**src/rtl/ddr_axi_pkg.sv**
```systemverilog
// Shared definitions for the DDR3 AXI write-port logic: FSM state encodings
// and AXI field widths.
package ddr_axi_pkg;

  localparam int CTRL_ADDR_WIDTH_DFLT = 28;
  localparam int MEM_DQ_WIDTH_DFLT    = 32;
  localparam int AXI_LEN_W            = 4;

  localparam logic [AXI_LEN_W-1:0] BURST_LEN_16 = 4'hf;

  typedef enum logic [2:0] {
    S_IDLE = 3'b001,
    S_ADDR = 3'b010,
    S_DATA = 3'b100
  } state_t;

endpackage

```
**src/rtl/axi_wr_arbiter_rr_pick.sv**
```systemverilog
// Combinational round-robin selector: the first requester above the previous
// owner (wrapping) wins; sel is one-hot, or zero when nobody requests.
module rr_pick #(
  parameter int NUM_REQ = 2
) (
  input  logic [NUM_REQ-1:0] req,
  input  logic [NUM_REQ-1:0] last,
  output logic [NUM_REQ-1:0] sel
);

  int  last_idx;
  logic found;

  // NOTE: every variable written here gets a default first so no latch is inferred.
  always_comb begin
    sel      = '0;
    found    = 1'b0;
    last_idx = 0;
    for (int i = 0; i < NUM_REQ; i++) begin
      if (last[i]) last_idx = i;
    end
    // Offsets 1..NUM_REQ visit every requester once, the previous owner last.
    for (int k = 1; k <= NUM_REQ; k++) begin
      for (int i = 0; i < NUM_REQ; i++) begin
        if (!found && req[i] && (i == (last_idx + k) % NUM_REQ)) begin
          sel[i] = 1'b1;
          found  = 1'b1;
        end
      end
    end
  end

endmodule

```
**src/rtl/axi_wr_arbiter.sv**
```systemverilog
// Round-robin sharing of the DDR3 AXI write port among NUM_REQ requesters;
// whole bursts are serialised and each burst's beat count is checked.
module axi_wr_arbiter
  import ddr_axi_pkg::*;
#(
  parameter int NUM_REQ         = 2,
  parameter int CTRL_ADDR_WIDTH = CTRL_ADDR_WIDTH_DFLT,
  parameter int MEM_DQ_WIDTH    = MEM_DQ_WIDTH_DFLT
) (
  input  logic                                core_clk,
  input  logic                                ddr_rst,
  input  logic                                ddr_init_done,
  input  logic [NUM_REQ*CTRL_ADDR_WIDTH-1:0]  req_awaddr,
  input  logic [NUM_REQ*AXI_LEN_W-1:0]        req_awlen,
  input  logic [NUM_REQ-1:0]                  req_awvalid,
  output logic [NUM_REQ-1:0]                  req_awready,
  input  logic [NUM_REQ*MEM_DQ_WIDTH*8-1:0]   req_wdata,
  output logic [NUM_REQ-1:0]                  req_wready,
  output logic [NUM_REQ-1:0]                  req_wlast,
  output logic [CTRL_ADDR_WIDTH-1:0]          axi_awaddr,
  output logic [AXI_LEN_W-1:0]                axi_awlen,
  output logic                                axi_awvalid,
  input  logic                                axi_awready,
  output logic [MEM_DQ_WIDTH*8-1:0]           axi_wdata,
  input  logic                                axi_wready,
  input  logic                                axi_wusero_last,
  output logic [NUM_REQ-1:0]                  grant,
  output logic                                len_err
);

  localparam int DW = MEM_DQ_WIDTH * 8;
  localparam logic [NUM_REQ-1:0] LAST_GRANT_RST = {1'b1, {(NUM_REQ-1){1'b0}}};

  state_t                 state;
  logic [NUM_REQ-1:0]     last_grant;
  logic [NUM_REQ-1:0]     sel;
  logic [AXI_LEN_W-1:0]   beat_cnt;
  logic [CTRL_ADDR_WIDTH-1:0] sel_addr;
  logic [AXI_LEN_W-1:0]   sel_len;
  logic [DW-1:0]          grant_wdata;

  rr_pick #(.NUM_REQ(NUM_REQ)) u_rr_pick (
    .req  (req_awvalid & {NUM_REQ{ddr_init_done}}),
    .last (last_grant),
    .sel  (sel)
  );

  always_comb begin
    sel_addr    = '0;
    sel_len     = '0;
    grant_wdata = '0;
    for (int i = 0; i < NUM_REQ; i++) begin
      if (sel[i]) begin
        sel_addr = req_awaddr[i*CTRL_ADDR_WIDTH +: CTRL_ADDR_WIDTH];
        sel_len  = req_awlen[i*AXI_LEN_W +: AXI_LEN_W];
      end
      if (grant[i]) grant_wdata = req_wdata[i*DW +: DW];
    end
  end

  // Handshakes are steered to the owner only, with no added latency.
  assign req_awready = (state == S_ADDR && axi_awvalid && axi_awready) ? grant : '0;
  assign req_wready  = (state == S_DATA && axi_wready)      ? grant : '0;
  assign req_wlast   = (state == S_DATA && axi_wusero_last) ? grant : '0;
  assign axi_wdata   = (state == S_DATA) ? grant_wdata : '0;

  // NOTE: sequential state uses non-blocking assignments so every register
  // samples the pre-edge values regardless of statement order.
  always_ff @(posedge core_clk) begin
    if (ddr_rst) begin
      state       <= S_IDLE;
      axi_awvalid <= 1'b0;
      axi_awaddr  <= '0;
      axi_awlen   <= '0;
      grant       <= '0;
      len_err     <= 1'b0;
      beat_cnt    <= '0;
      last_grant  <= LAST_GRANT_RST;
    end else begin
      case (state)
        S_IDLE: begin
          if (|sel) begin
            grant       <= sel;
            axi_awaddr  <= sel_addr;
            axi_awlen   <= sel_len;
            axi_awvalid <= 1'b1;
            state       <= S_ADDR;
          end
        end
        S_ADDR: begin
          if (axi_awvalid && axi_awready) begin
            axi_awvalid <= 1'b0;
            beat_cnt    <= '0;
            state       <= S_DATA;
          end
        end
        S_DATA: begin
          if (axi_wready) begin
            beat_cnt <= beat_cnt + 1'b1;
            if (axi_wusero_last) begin
              // beat_cnt still holds this beat's zero-based index here.
              if (beat_cnt != axi_awlen) len_err <= 1'b1;
              last_grant <= grant;
              grant      <= '0;
              state      <= S_IDLE;
            end
          end
        end
        default: state <= S_IDLE;
      endcase
    end
  end

endmodule
```
**config.mk**
```make
export PLATFORM = ihp-sg13g2
export DESIGN_NAME = axi_wr_arbiter
export DESIGN_NICKNAME = d
export VERILOG_FILES = /design/src/rtl/ddr_axi_pkg.sv /design/src/rtl/axi_wr_arbiter_rr_pick.sv /design/src/rtl/axi_wr_arbiter.sv
export SDC_FILE = /design/constraint.sdc
export NUM_CORES = 1
export LEC_CHECK = 0
export ABC_AREA = 1
export ABC_CLOCK_PERIOD_IN_PS = 1050
export BUFFER_PORTS_ARGS = -buffer_cell sg13g2_buf_2
export CORE_AREA = 20 20 280 283
export CTS_BUF_LIST = sg13g2_buf_8 sg13g2_buf_16
export DETAILED_ROUTE_END_ITERATION = 6
export DIE_AREA = 0 0 300 303
export GPL_TIMING_DRIVEN = 0
export PLACE_DENSITY = 0.45
export SLEW_MARGIN = 20
export SYNTH_ARGS = -nofsm -noshare
export SYNTH_HDL_FRONTEND = slang
export SYNTH_SLANG_ARGS = --single-unit
```
**constraint.sdc**
```tcl
create_clock -name core_clk -period 1.05 [get_ports core_clk]
set_input_delay 0.21 -clock core_clk [delete_from_list [all_inputs] [get_ports core_clk]]
set_output_delay 0.21 -clock core_clk [all_outputs]
set_load 0.02 [all_outputs]
```
==> reports/results.ini, run 1 <==
[route]
wl_per_cell_um = 46.5
vias = 11539
first_iter_violations = 738
drc = 0
wirelength_mm = 90.3
ant_nets = 0
via_per_inst = 5.94
firstDrtPassIters = 5

[sta]
period_share_pct = 137
tightest_slew_ns = 0.248
finalHoldViolCount = 0
holdWs_ns = 0.222
slew_headroom_pct = 90.1
max_freq_mhz = 695
slew_viol_final = 0
fin_ws_ns = -0.390
clock_skew_ns = 0.00269
fin_crit_ns = 1.44
drv_fanout = 0
rsz0062_at_grt = true
setup_viol = 299

[worst_setup_path]
start_kind = register
required_ns = 0.84
crit_arrival_ns = 1.23
worstSetupPathType = register to primary output
cp_max_fo = 8
cp-end-kind = primary output
timing.reg2reg.setup_slack_ns = -0.14
startpoint = grant[1]
r2r_start = state[1]

[min_path]
hold_path.class = primary input to register
min_from = ddr_rst

[place]
io_buffers = 880
gp_congestion = 0.683
post-dp-hpwl_mm = 80.5

[power_and_ir_drop]
internal_power_mw = 4.97
ir_worst_vdd_mv = 11.4
p_sw_share_pct = 28.8
combPwrFrac_pct = 48.0
p_seq_share_pct = 35.9
p_switching_mw = 2.01
power_density_mw_per_mm2 = 260
power_leakage_nw = 2830
clkPwrFrac_pct = 16.0

[synth]
ys_seq_area_share_pct = 21.7
syn-cell-area_mm2 = 0.00994
netlist_instances = 845
synth_cell_type_count = 25
ys_area_mm2 = 0.00992
ys_ff_latch = 44
avgSynthCellArea_um2 = 11.8
yosysWarnings = 1

[layout]
diodes = 0
layout_commonest_cell = buf_2
nFillCells = 4271
seqCellArea_mm2 = 0.00216
drive_above_1_share_pct = 71.5
mostFrequentLayoutCells = buf_2, a22oi_1, buf_8
final_core_util_pct = 40.3
multi_input_area_mm2 = 0.00718
fin_nets = 2523
flow.area_growth_from_synthesis_pct = 171

[run_status]
violations = negative setup slack
status = complete, but fails checks

[flow_run]
cap_violations = 0

[global_routing]
antenna_found_initial = 0
grt_remaining_overflow = 0
grt_max_degree = 9
grt_pass1_vias = 11563
grt_pass1_wl_mm = 116
grt_usage_pct = 12.2

[die]
fp.dieH_um = 303
coreArea_mm2 = 0.0667
taps = 0
die_w_um = 300
ioPinCount = 882
row_count = 68
die-area_mm2 = 0.0909
start_util_pct = 14.9

[clock_tree]
cts_root_buf = buf_8
clock_latency_ns = 0.18
cts_num_sinks = 44
h-tree-depth = 3
cts_tree = built
cts.reportedPaths.clkPinSlew_ns = 0.03
cts_inserted_buffers = 9
ctsHoldBuffers = 0
clock_path_buffers = 2

worst max-delay path: stages, from the launching register on:
cell      delay, ns
dfrbpq_2       0.24
nor2_2         0.07
buf_8          0.09
buf_16         0.07
buf_16         0.08
buf_16         0.08
buf_16         0.07
buf_8          0.07
a22oi_1        0.10
nor2_2         0.07
buf_8          0.09
flip-flops by register name, indices dropped and copies added, names as in the netlist:
| register | count |
|---|---|
| state | 3 |
| beat_cnt | 4 |
| axi_awaddr | 28 |
| axi_awvalid | 1 |
| axi_awlen | 4 |
| len_err | 1 |
| grant | 2 |
| last_grant | 1 |
power by group through the flow:
| stage | Sequential [mW] | Clock [mW] | Combinational, mW |
|---|---|---|---|
| global placement | 2.52 | 0 | 2.38 |
| floorplan | 2.58 | 0 | 1.14 |
| CTS | 2.51 | 1.15 | 2.97 |
| finish | 2.51 | 1.12 | 3.36 |
| global route | 2.52 | 1.21 | 3.55 |
| detailed placement | 2.52 | 0 | 2.54 |
cells by family (layout without fill, tap and decap cells):
| group | count (synthesis) | after routing | share of synthesized area [%] |
|---|---|---|---|
| DFF | 44 | 44 | 21.7 |
| and+or+nand+nor | 309 | 309 | 23.2 |
| xor gates and xnor gates | 4 | 4 | 0.585 |
| buffers and inverters | 117 | 1173 | 15.3 |
| AOI/OAI and AO/OA | 370 | 370 | 39.1 |
| other | 1 | 44 | 0.0731 |
cell usage after synthesis:
library cell	count	area share [%]
nor2_2	2	0.22
a21oi_1	43	3.9
o21ai_1	36	3.3
xor2_1	4	0.59
nor3_1	3	0.27
nand2_2	3	0.33
inv_1	8	0.44
buf_1	8	0.59
nor2_1	272	20
inv_2	3	0.22
a21oi_2	2	0.29
buf_2	61	5.6
nand3_1	9	0.82
nand2b_1	1	0.091
buf_16	1	0.46
buf_8	31	7.4
buf_4	4	0.59
nor2b_1	1	0.091
a22oi_1	289	32
nor3_2	1	0.16
inv_4	1	0.11
nand3b_1	1	0.13
tiehi	1	0.073
nand2_1	16	1.2
dfrbpq_1	44	22
area by class of cell:
type,instances,share of cell area [%]
clock buffer,9,0.789
clock inverter,7,0.142
buffer,100,8.59
multi-input combinational,683,26.7
timing repair buffer,1045,54.3
sequential,44,8.05
tie,44,1.19
inverter,12,0.317
metrics by stage:
step	setup WS, ns	total power, mW	cells	area (um^2)	TNS (ns)
finish	-0.390	6.99	1944	26900	-83.20
global route	-0.514	7.28	1944	26900	-112.09
CTS	-0.435	6.63	1903	24600	-92.31
detailed placement	-0.999	5.06	1870	19700	-216.54
global placement	-0.428	4.90	1768	19000	-72.17
floorplan	0.00104	3.72	888	11000	0
final timing paths:
kind,endpoint,cells past startpoint
min,len_err,2
max,axi_wdata[62],10
max reg2reg,axi_awlen[0],11
min reg2reg,len_err,2
layer usage:
| layer | global-route usage (%) | up-vias | routed length, um |
|---|---|---|---|
| Metal1 | - | 5319 | - |
| Metal2 | 28.3 | 5758 | 44400 |
| Metal3 | 20.1 | 440 | 41200 |
| Metal4 | 0.800 | 22 | 4250 |
| Metal5 | 0.166 | - | 472 |
repair_timing:
action                     CTS  global route
setup buffers               18            46
pin swaps                   75           113
resized for setup          520           210
setup endpoints to repair  298           297
(Power assumes the default switching activity.)
==> inputs of run 2 (changes only) <==
==> constraint.sdc (replaced) <==
create_clock -name core_clk -period 1.05 [get_ports core_clk]
set_input_delay 0.21 -clock core_clk [delete_from_list [all_inputs] [get_ports core_clk]]
set_output_delay 0.21 -clock core_clk [all_outputs]
set_load 0.01 [all_outputs]
==> run 2 against run 1 <==
The run still ends with negative setup slack unresolved. Critical path type unchanged. Fmax grew 4.3%. Routed wire length about the same. Sequential share of layout area grew 0.59 points.
==> reports/results.ini, run 2 (same netlist as run 1, synthesis figures left out) <==
[worst_setup_path]
required_ns = 0.84  ; about the same
worstPathBufferInverterCount = 9  ; was 7
worst_path_most_repeated_cell = buf_16  ; unchanged
crit_chain = inv_4, nand3_1, buf_4, buf_16, buf_8, buf_16, buf_16, buf_16, buf_16, nor2_2, buf_2  ; was nor2_2, buf_8, buf_16, buf_16, buf_16, buf_16, buf_8, a22oi_1, nor2_2, buf_8
crit_slowest_cell = dfrbpq_2  ; unchanged
start_kind = register  ; unchanged
cp-end-kind = primary output  ; unchanged
worstSetupPathType = register to primary output  ; unchanged
cp_max_fo = 8  ; unchanged
crit_arrival_ns = 1.17  ; was 1.23 ns
max_stage_delay_ns = 0.19  ; was 0.24 ns
critPathTopFamily = buffers and inverters  ; unchanged

[layout]
final_core_util_pct = 37.6  ; was 40.3%
top_regs = axi_awaddr x28, axi_awlen x4, beat_cnt x4  ; unchanged
fin_nets = 2522  ; was 2,523
drive_above_1_share_pct = 68.4  ; was 71.5%
largest_register_ffs = 28  ; unchanged
nFillCells = 4468  ; was 4,271
diodes = 0  ; unchanged
mostFrequentLayoutCells = buf_2, a22oi_1, nor2_2  ; was buf_2, a22oi_1, buf_8
largest-register = axi_awaddr  ; unchanged
flow.area_growth_from_synthesis_pct = 152  ; was 171%
layout_commonest_cell = buf_2  ; unchanged
fin_cells = 1940  ; was 1,944
final_cell_area_mm2 = 0.0251  ; was 0.0269 mm^2

[sta]
fin_ws_ns = -0.330  ; was -0.390 ns
max_freq_mhz = 724  ; was 695 MHz
finalHoldViolCount = 0  ; unchanged
period_share_pct = 131  ; was 137%
clock_skew_ns = 0.00528  ; was 0.00269 ns
fin_crit_ns = 1.38  ; was 1.44 ns
slew_headroom_pct = 92.1  ; was 90.1%
tightest_slew_ns = 0.198  ; was 0.248 ns
setup_viol = 275  ; was 299
rsz0062_at_grt = true  ; unchanged
drv_fanout = 0  ; unchanged
holdWs_ns = 0.208  ; was 0.222 ns
slew_viol_final = 0  ; unchanged

[place]
dp.cells = 1870  ; unchanged
gp_congestion = 0.690  ; was 0.683
post-dp-hpwl_mm = 81.5  ; was 80.5 mm
dpl_cell_area_mm2 = 0.0190  ; was 0.0197 mm^2
io_buffers = 880  ; unchanged

[global_routing]
grt_pass1_wl_mm = 115  ; was 116 mm
grt_max_degree = 9  ; unchanged
grt_usage_pct = 12.2  ; about the same
grt_pass1_vias = 11468  ; was 11,563
grt_remaining_overflow = 0  ; unchanged
antenna_found_initial = 0  ; unchanged

[clock_tree]
clock_path_buffers = 2  ; unchanged
ctsHoldBuffers = 0  ; unchanged
clock_latency_ns = 0.18  ; about the same
h-tree-depth = 3  ; unchanged
cts_root_buf = buf_8  ; unchanged
cts.reportedPaths.clkPinSlew_ns = 0.03  ; about the same
cts_num_sinks = 44  ; unchanged
cts_tree = built  ; unchanged
cts_inserted_buffers = 9  ; unchanged

[die]
fp.dieH_um = 303  ; unchanged
taps = 0  ; unchanged
die_w_um = 300  ; unchanged
die-area_mm2 = 0.0909  ; unchanged
row_count = 68  ; unchanged
start_util_pct = 14.9  ; unchanged
ioPinCount = 882  ; unchanged
coreArea_mm2 = 0.0667  ; unchanged

[route]
via_per_inst = 5.92  ; was 5.94
drc = 0  ; unchanged
wl_per_cell_um = 46.6  ; was 46.5 um
first_iter_violations = 788  ; was 738
firstDrtPassIters = 4  ; was 5
wirelength_mm = 90.4  ; was 90.3 mm
vias = 11483  ; was 11,539
ant_nets = 0  ; unchanged

[min_path]
hold_path.class = primary input to register  ; unchanged

[flow_run]
cap_violations = 0  ; unchanged

[power_and_ir_drop]
power_density_mw_per_mm2 = 279  ; was 260 mW/mm^2
power_leakage_nw = 2860  ; was 2830 nW
ir_worst_vdd_mv = 4.54  ; was 11.4 mV

[run_status]
status = complete, but fails checks  ; unchanged
violations = negative setup slack  ; unchanged

## run 2: cell types whose count changed in the layout (fill, tap and decap cells not counted), sizes merged
cell  previous run  this run
inv             19        16
buf           1154      1153
## run 2: area by class of cell
cell class,count,area [um^2],area share [%]
repair buffers,1046,12800,50.9
multi-input cells,683,6970,27.8
plain buffers,98,2530,10.1
flip-flops and latches,44,2160,8.63
tie cells,44,319,1.27
clock buffers,9,212,0.846
inverters,12,85.3,0.340
clock inverters,4,21.8,0.0868
## run 2: path summary, 6_finish.rpt
kind / slack, ns / start / to / cells after the start
hold reg to reg: 0.28 / len_err / len_err / 2
hold / removal: 0.21 / ddr_rst / state[1] / 2
setup reg to reg: -0.09 / state[2] / last_grant[1] / 8
setup / recovery: -0.33 / state[0] / axi_wdata[247] / 11
## run 2: timing repair
action / CTS / global route
resized for setup: 514 / 173
endpoints found under the hold margin: 0 / 0
cloned: 0 / 0
setup buffers: 18 / 47
pin swaps: 90 / 124
setup endpoints to repair: 298 / 298
## run 2: through the flow
step                      TNS [ns]  setup WS (ns)  power (mW)
after global routing        -99.98         -0.466        7.29
after global placement      -69.97         -0.473        4.76
final                       -70.44         -0.330        7.00
after floorplan                  0         0.0535        3.59
after detailed placement   -196.55         -0.917        4.93
after CTS                   -84.55         -0.405        6.58
## run 2: routing by layer
metal   wire (um)  global-route usage, %  vias to the layer above
Metal1          -                      -                     5324
Metal2      44100                   28.7                     5691
Metal3      41000                   19.9                      448
Metal4       4920                  0.813                       20
Metal5        334                  0.144                        -
## run 2: worst reg2reg max path, delay by kind of cell, from the launching register on
kind,cells,stage delay [ns]
compound gates,1,0.08
flops,1,0.19
buf+inv,4,0.40
simple gates,3,0.35
## run 2: report_power, final
part / switching (mW) / total [mW] / internal, mW
clock network: 0.467 / 1.11 / 0.642
registers: 0.0591 / 2.50 / 2.45
logic: 1.42 / 3.39 / 1.96
total: 1.95 / 7.00 / 5.05
==> inputs of run 3 (changes only) <==
--- a/config.mk
+++ b/config.mk
@@ -5,13 +5,12 @@
 export SDC_FILE = /design/constraint.sdc
 export NUM_CORES = 1
 export LEC_CHECK = 0
-export ABC_AREA = 1
 export ABC_CLOCK_PERIOD_IN_PS = 1050
 export BUFFER_PORTS_ARGS = -buffer_cell sg13g2_buf_2
-export CORE_AREA = 20 20 280 283
+export CORE_AREA = 20 20 279 282
 export CTS_BUF_LIST = sg13g2_buf_8 sg13g2_buf_16
 export DETAILED_ROUTE_END_ITERATION = 6
-export DIE_AREA = 0 0 300 303
+export DIE_AREA = 0 0 299 302
 export GPL_TIMING_DRIVEN = 0
 export PLACE_DENSITY = 0.45
 export SLEW_MARGIN = 20
==> run 3 against run 2 <==
The run still ends with negative setup slack unresolved. Sequential power is 2% lower. Fmax decreased by 6.8%. Largest cell class unchanged. Power fell by 21%. Clock skew shrank 0.0018 ns. Critical path type unchanged. First-iteration DRC count up 26%. Register-to-register slack got worse by 0.04 ns.
==> reports/results.ini, run 3 <==
[sta]
slew_viol_final = 0  ; unchanged
rsz0062_at_grt = true  ; unchanged
fin_crit_ns = 1.48  ; was 1.38 ns
setup_viol = 287  ; was 275
drv_fanout = 0  ; unchanged
max_freq_mhz = 675  ; was 724 MHz
period_share_pct = 141  ; was 131%
holdWs_ns = 0.237  ; was 0.208 ns
fin_ws_ns = -0.431  ; was -0.330 ns
tightest_slew_ns = 0.295  ; was 0.198 ns
finalHoldViolCount = 0  ; unchanged
clock_skew_ns = 0.00347  ; was 0.00528 ns
slew_headroom_pct = 88.2  ; was 92.1%

[synth]
synth_cell_type_count = 30  ; was 25
synth_ff_type = dfrbpq_1  ; unchanged
yosysWarnings = 1  ; unchanged
ys_ff_latch = 44  ; unchanged
syn-cell-area_mm2 = 0.00990  ; was 0.00994 mm^2
avgSynthCellArea_um2 = 11.8  ; about the same
synth_top_cell_by_area = a22oi_1  ; unchanged
muxShareOfSynthArea_pct = 0.184  ; was 0%
netlist_instances = 837  ; was 845
synth-xor-area-share_pct = 0.587  ; was 0.585%
synth.most_common_cell = nor2_1  ; was a22oi_1
ys_top_cells_by_area = a22oi_1, dfrbpq_1, nor2_1  ; unchanged
synth_common_cells = nor2_1, a22oi_1, buf_4, dfrbpq_1, nor3_1  ; was a22oi_1, nor2_1, buf_2, dfrbpq_1, a21oi_1
synth_compound_area_share_pct = 34.8  ; was 39.1%
synthSimpleGateAreaFrac_pct = 28.5  ; was 23.2%
ys_seq_area_share_pct = 21.8  ; was 21.7%
synth_top_area_share_pct = 28.6  ; was 31.6%
synth_comb_area_leader = compound AO/OA/AOI/OAI gates  ; unchanged

[layout]
fin_nets = 2517  ; was 2,522
flow.area_growth_from_synthesis_pct = 158  ; was 152%
diodes = 0  ; unchanged
final_cell_area_mm2 = 0.0256  ; was 0.0251 mm^2
largest-register = axi_awaddr  ; unchanged
drive_above_1_share_pct = 70.1  ; was 68.4%
layout_commonest_cell = buf_2  ; unchanged
final_core_util_pct = 38.4  ; was 37.6%
largest_register_ffs = 28  ; unchanged
nFillCells = 4437  ; was 4,468
top_regs = axi_awaddr x28, axi_awlen x4, beat_cnt x4  ; unchanged
mostFrequentLayoutCells = buf_2, a22oi_1, nor2_2  ; unchanged

[power_and_ir_drop]
power_leakage_nw = 2820  ; was 2860 nW
ir_worst_vdd_mv = 4.10  ; was 4.54 mV
power_density_mw_per_mm2 = 216  ; was 279 mW/mm^2

[route]
wl_metal2_mm = 42.5  ; was 44.1 mm
wl_metal4_mm = 6.21  ; was 4.92 mm
first_iter_violations = 994  ; was 788
via_per_inst = 5.96  ; was 5.92
firstDrtPassIters = 5  ; was 4
wl_metal3_mm = 46.1  ; was 41.0 mm
drc = 0  ; unchanged
wirelength_mm = 95.8  ; was 90.4 mm
ant_nets = 0  ; unchanged
vias = 11538  ; was 11,483
wl_per_cell_um = 49.5  ; was 46.6 um

[place]
post-dp-hpwl_mm = 86.0  ; was 81.5 mm
gp_congestion = 0.749  ; was 0.690
io_buffers = 880  ; unchanged
dpl_cell_area_mm2 = 0.0189  ; was 0.0190 mm^2

[clock_tree]
clock_path_buffers = 2  ; unchanged
h-tree-depth = 3  ; unchanged
cts.reportedPaths.clkPinSlew_ns = 0.03  ; about the same
cts_num_sinks = 44  ; unchanged
cts_tree = built  ; unchanged
cts_root_buf = buf_8  ; unchanged
cts_inserted_buffers = 9  ; unchanged
clock_latency_ns = 0.18  ; about the same

[worst_setup_path]
required_ns = 0.84  ; about the same
r2r-end = last_grant[1]  ; unchanged
start_kind = register  ; unchanged
cp_max_fo = 8  ; unchanged
timing.reg2reg.setup_slack_ns = -0.13  ; was -0.09 ns
worstSetupPathType = register to primary output  ; unchanged
startpoint = grant[1]  ; was state[0]
r2r_start = state[2]  ; unchanged
crit_arrival_ns = 1.27  ; was 1.17 ns
cp-end-kind = primary output  ; unchanged
reg2reg_depth = 8  ; unchanged

[die]
die_w_um = 299  ; was 300 um
fp.dieH_um = 302  ; was 303 um
taps = 0  ; unchanged
ioPinCount = 882  ; unchanged
row_count = 68  ; unchanged
die-area_mm2 = 0.0903  ; was 0.0909 mm^2
coreArea_mm2 = 0.0665  ; was 0.0667 mm^2
start_util_pct = 14.9  ; about the same

[min_path]
hold_path.class = primary input to register  ; unchanged
holdPathStages = 3  ; was 2
worstHoldEndpoint = grant[0]  ; was state[1]
min_from = ddr_init_done  ; was ddr_rst

[global_routing]
grt_pass1_wl_mm = 120  ; was 115 mm
grt_usage_pct = 12.9  ; was 12.2%
grt_max_degree = 9  ; unchanged
grt_remaining_overflow = 0  ; unchanged
antenna_found_initial = 0  ; unchanged
grt_pass1_vias = 11430  ; was 11,468

[run_status]
status = complete, but fails checks  ; unchanged
violations = negative setup slack  ; unchanged

[flow_run]
cap_violations = 0  ; unchanged

[run 3: worst max-delay path by stage]
stage | endpoint | slack, ns | depth (start not counted)
finish | axi_wdata[71] | -0.43 | 10
global route | axi_wdata[71] | -0.50 | 10
CTS | axi_wdata[248] | -0.45 | 10
detailed placement | axi_wdata[254] | -0.99 | 9
global placement | axi_wdata[248] | -0.38 | 6
floorplan | axi_wdata[185] | 0.03 | 7
[run 3: per-layer routing]
| layer | global-route usage, % | share of wire [%] | vias up |
|---|---|---|---|
| Metal2 | 28.1 | 44 | 5645 |
| Metal5 | 0.376 | 0.98 | - |
| Metal1 | - | - | 5324 |
| Metal4 | 1.51 | 6.5 | 30 |
| Metal3 | 22.3 | 48 | 539 |
[run 3: area by class of cell]
type	count	area, um^2	area share [%]
buffer	106	2570	10.0
timing repair buffer	1046	13100	51.1
clock inverter	4	21.8	0.0852
sequential	44	2160	8.47
inverter	6	32.7	0.128
multi-input combinational	676	7180	28.1
tie	44	319	1.25
clock buffer	9	212	0.831
[run 3: critical path, cell delays in order (launching register included)]
cell	delay [ns]
dfrbpq_2	0.20
buf_16	0.09
nor2b_2	0.06
buf_8	0.11
buf_16	0.08
buf_16	0.08
buf_16	0.07
buf_16	0.07
a22oi_1	0.12
nor2_1	0.10
buf_2	0.12
[run 3: timing repair]
item                                    4_1_cts  5_1_grt
gates resized for setup                     559      222
endpoints found under the setup margin      298      298
setup buffers                                40       28
hold buffers                                  0        0
pin swaps                                   113      194
[run 3: metrics by stage]
step                setup TNS, ns  power [mW]  instances  worst slack, ns
floorplan                       0        2.95        880           0.0288
global placement           -50.78        3.97       1760           -0.383
detailed placement        -205.47        4.07       1863           -0.991
CTS                        -96.00        5.46       1912           -0.449
global route              -117.66        5.73       1935           -0.501
finish                     -90.92        5.51       1935           -0.431
[run 3: power breakdown]
part	switching [mW]	total [mW]	internal, mW
Sequential	0.0564	2.46	2.41
Combinational	0.823	1.94	1.12
Clock	0.460	1.10	0.641
[run 3: logic make-up (layout without fill, tap and decap cells)]
group	after synthesis	in the layout
DFF	44	44
muxes	1	1
buffers and inverters	116	1171
other	1	44
AOI/OAI and AO/OA	310	310
and+or+nand+nor	361	361
xor gates and xnor gates	4	4
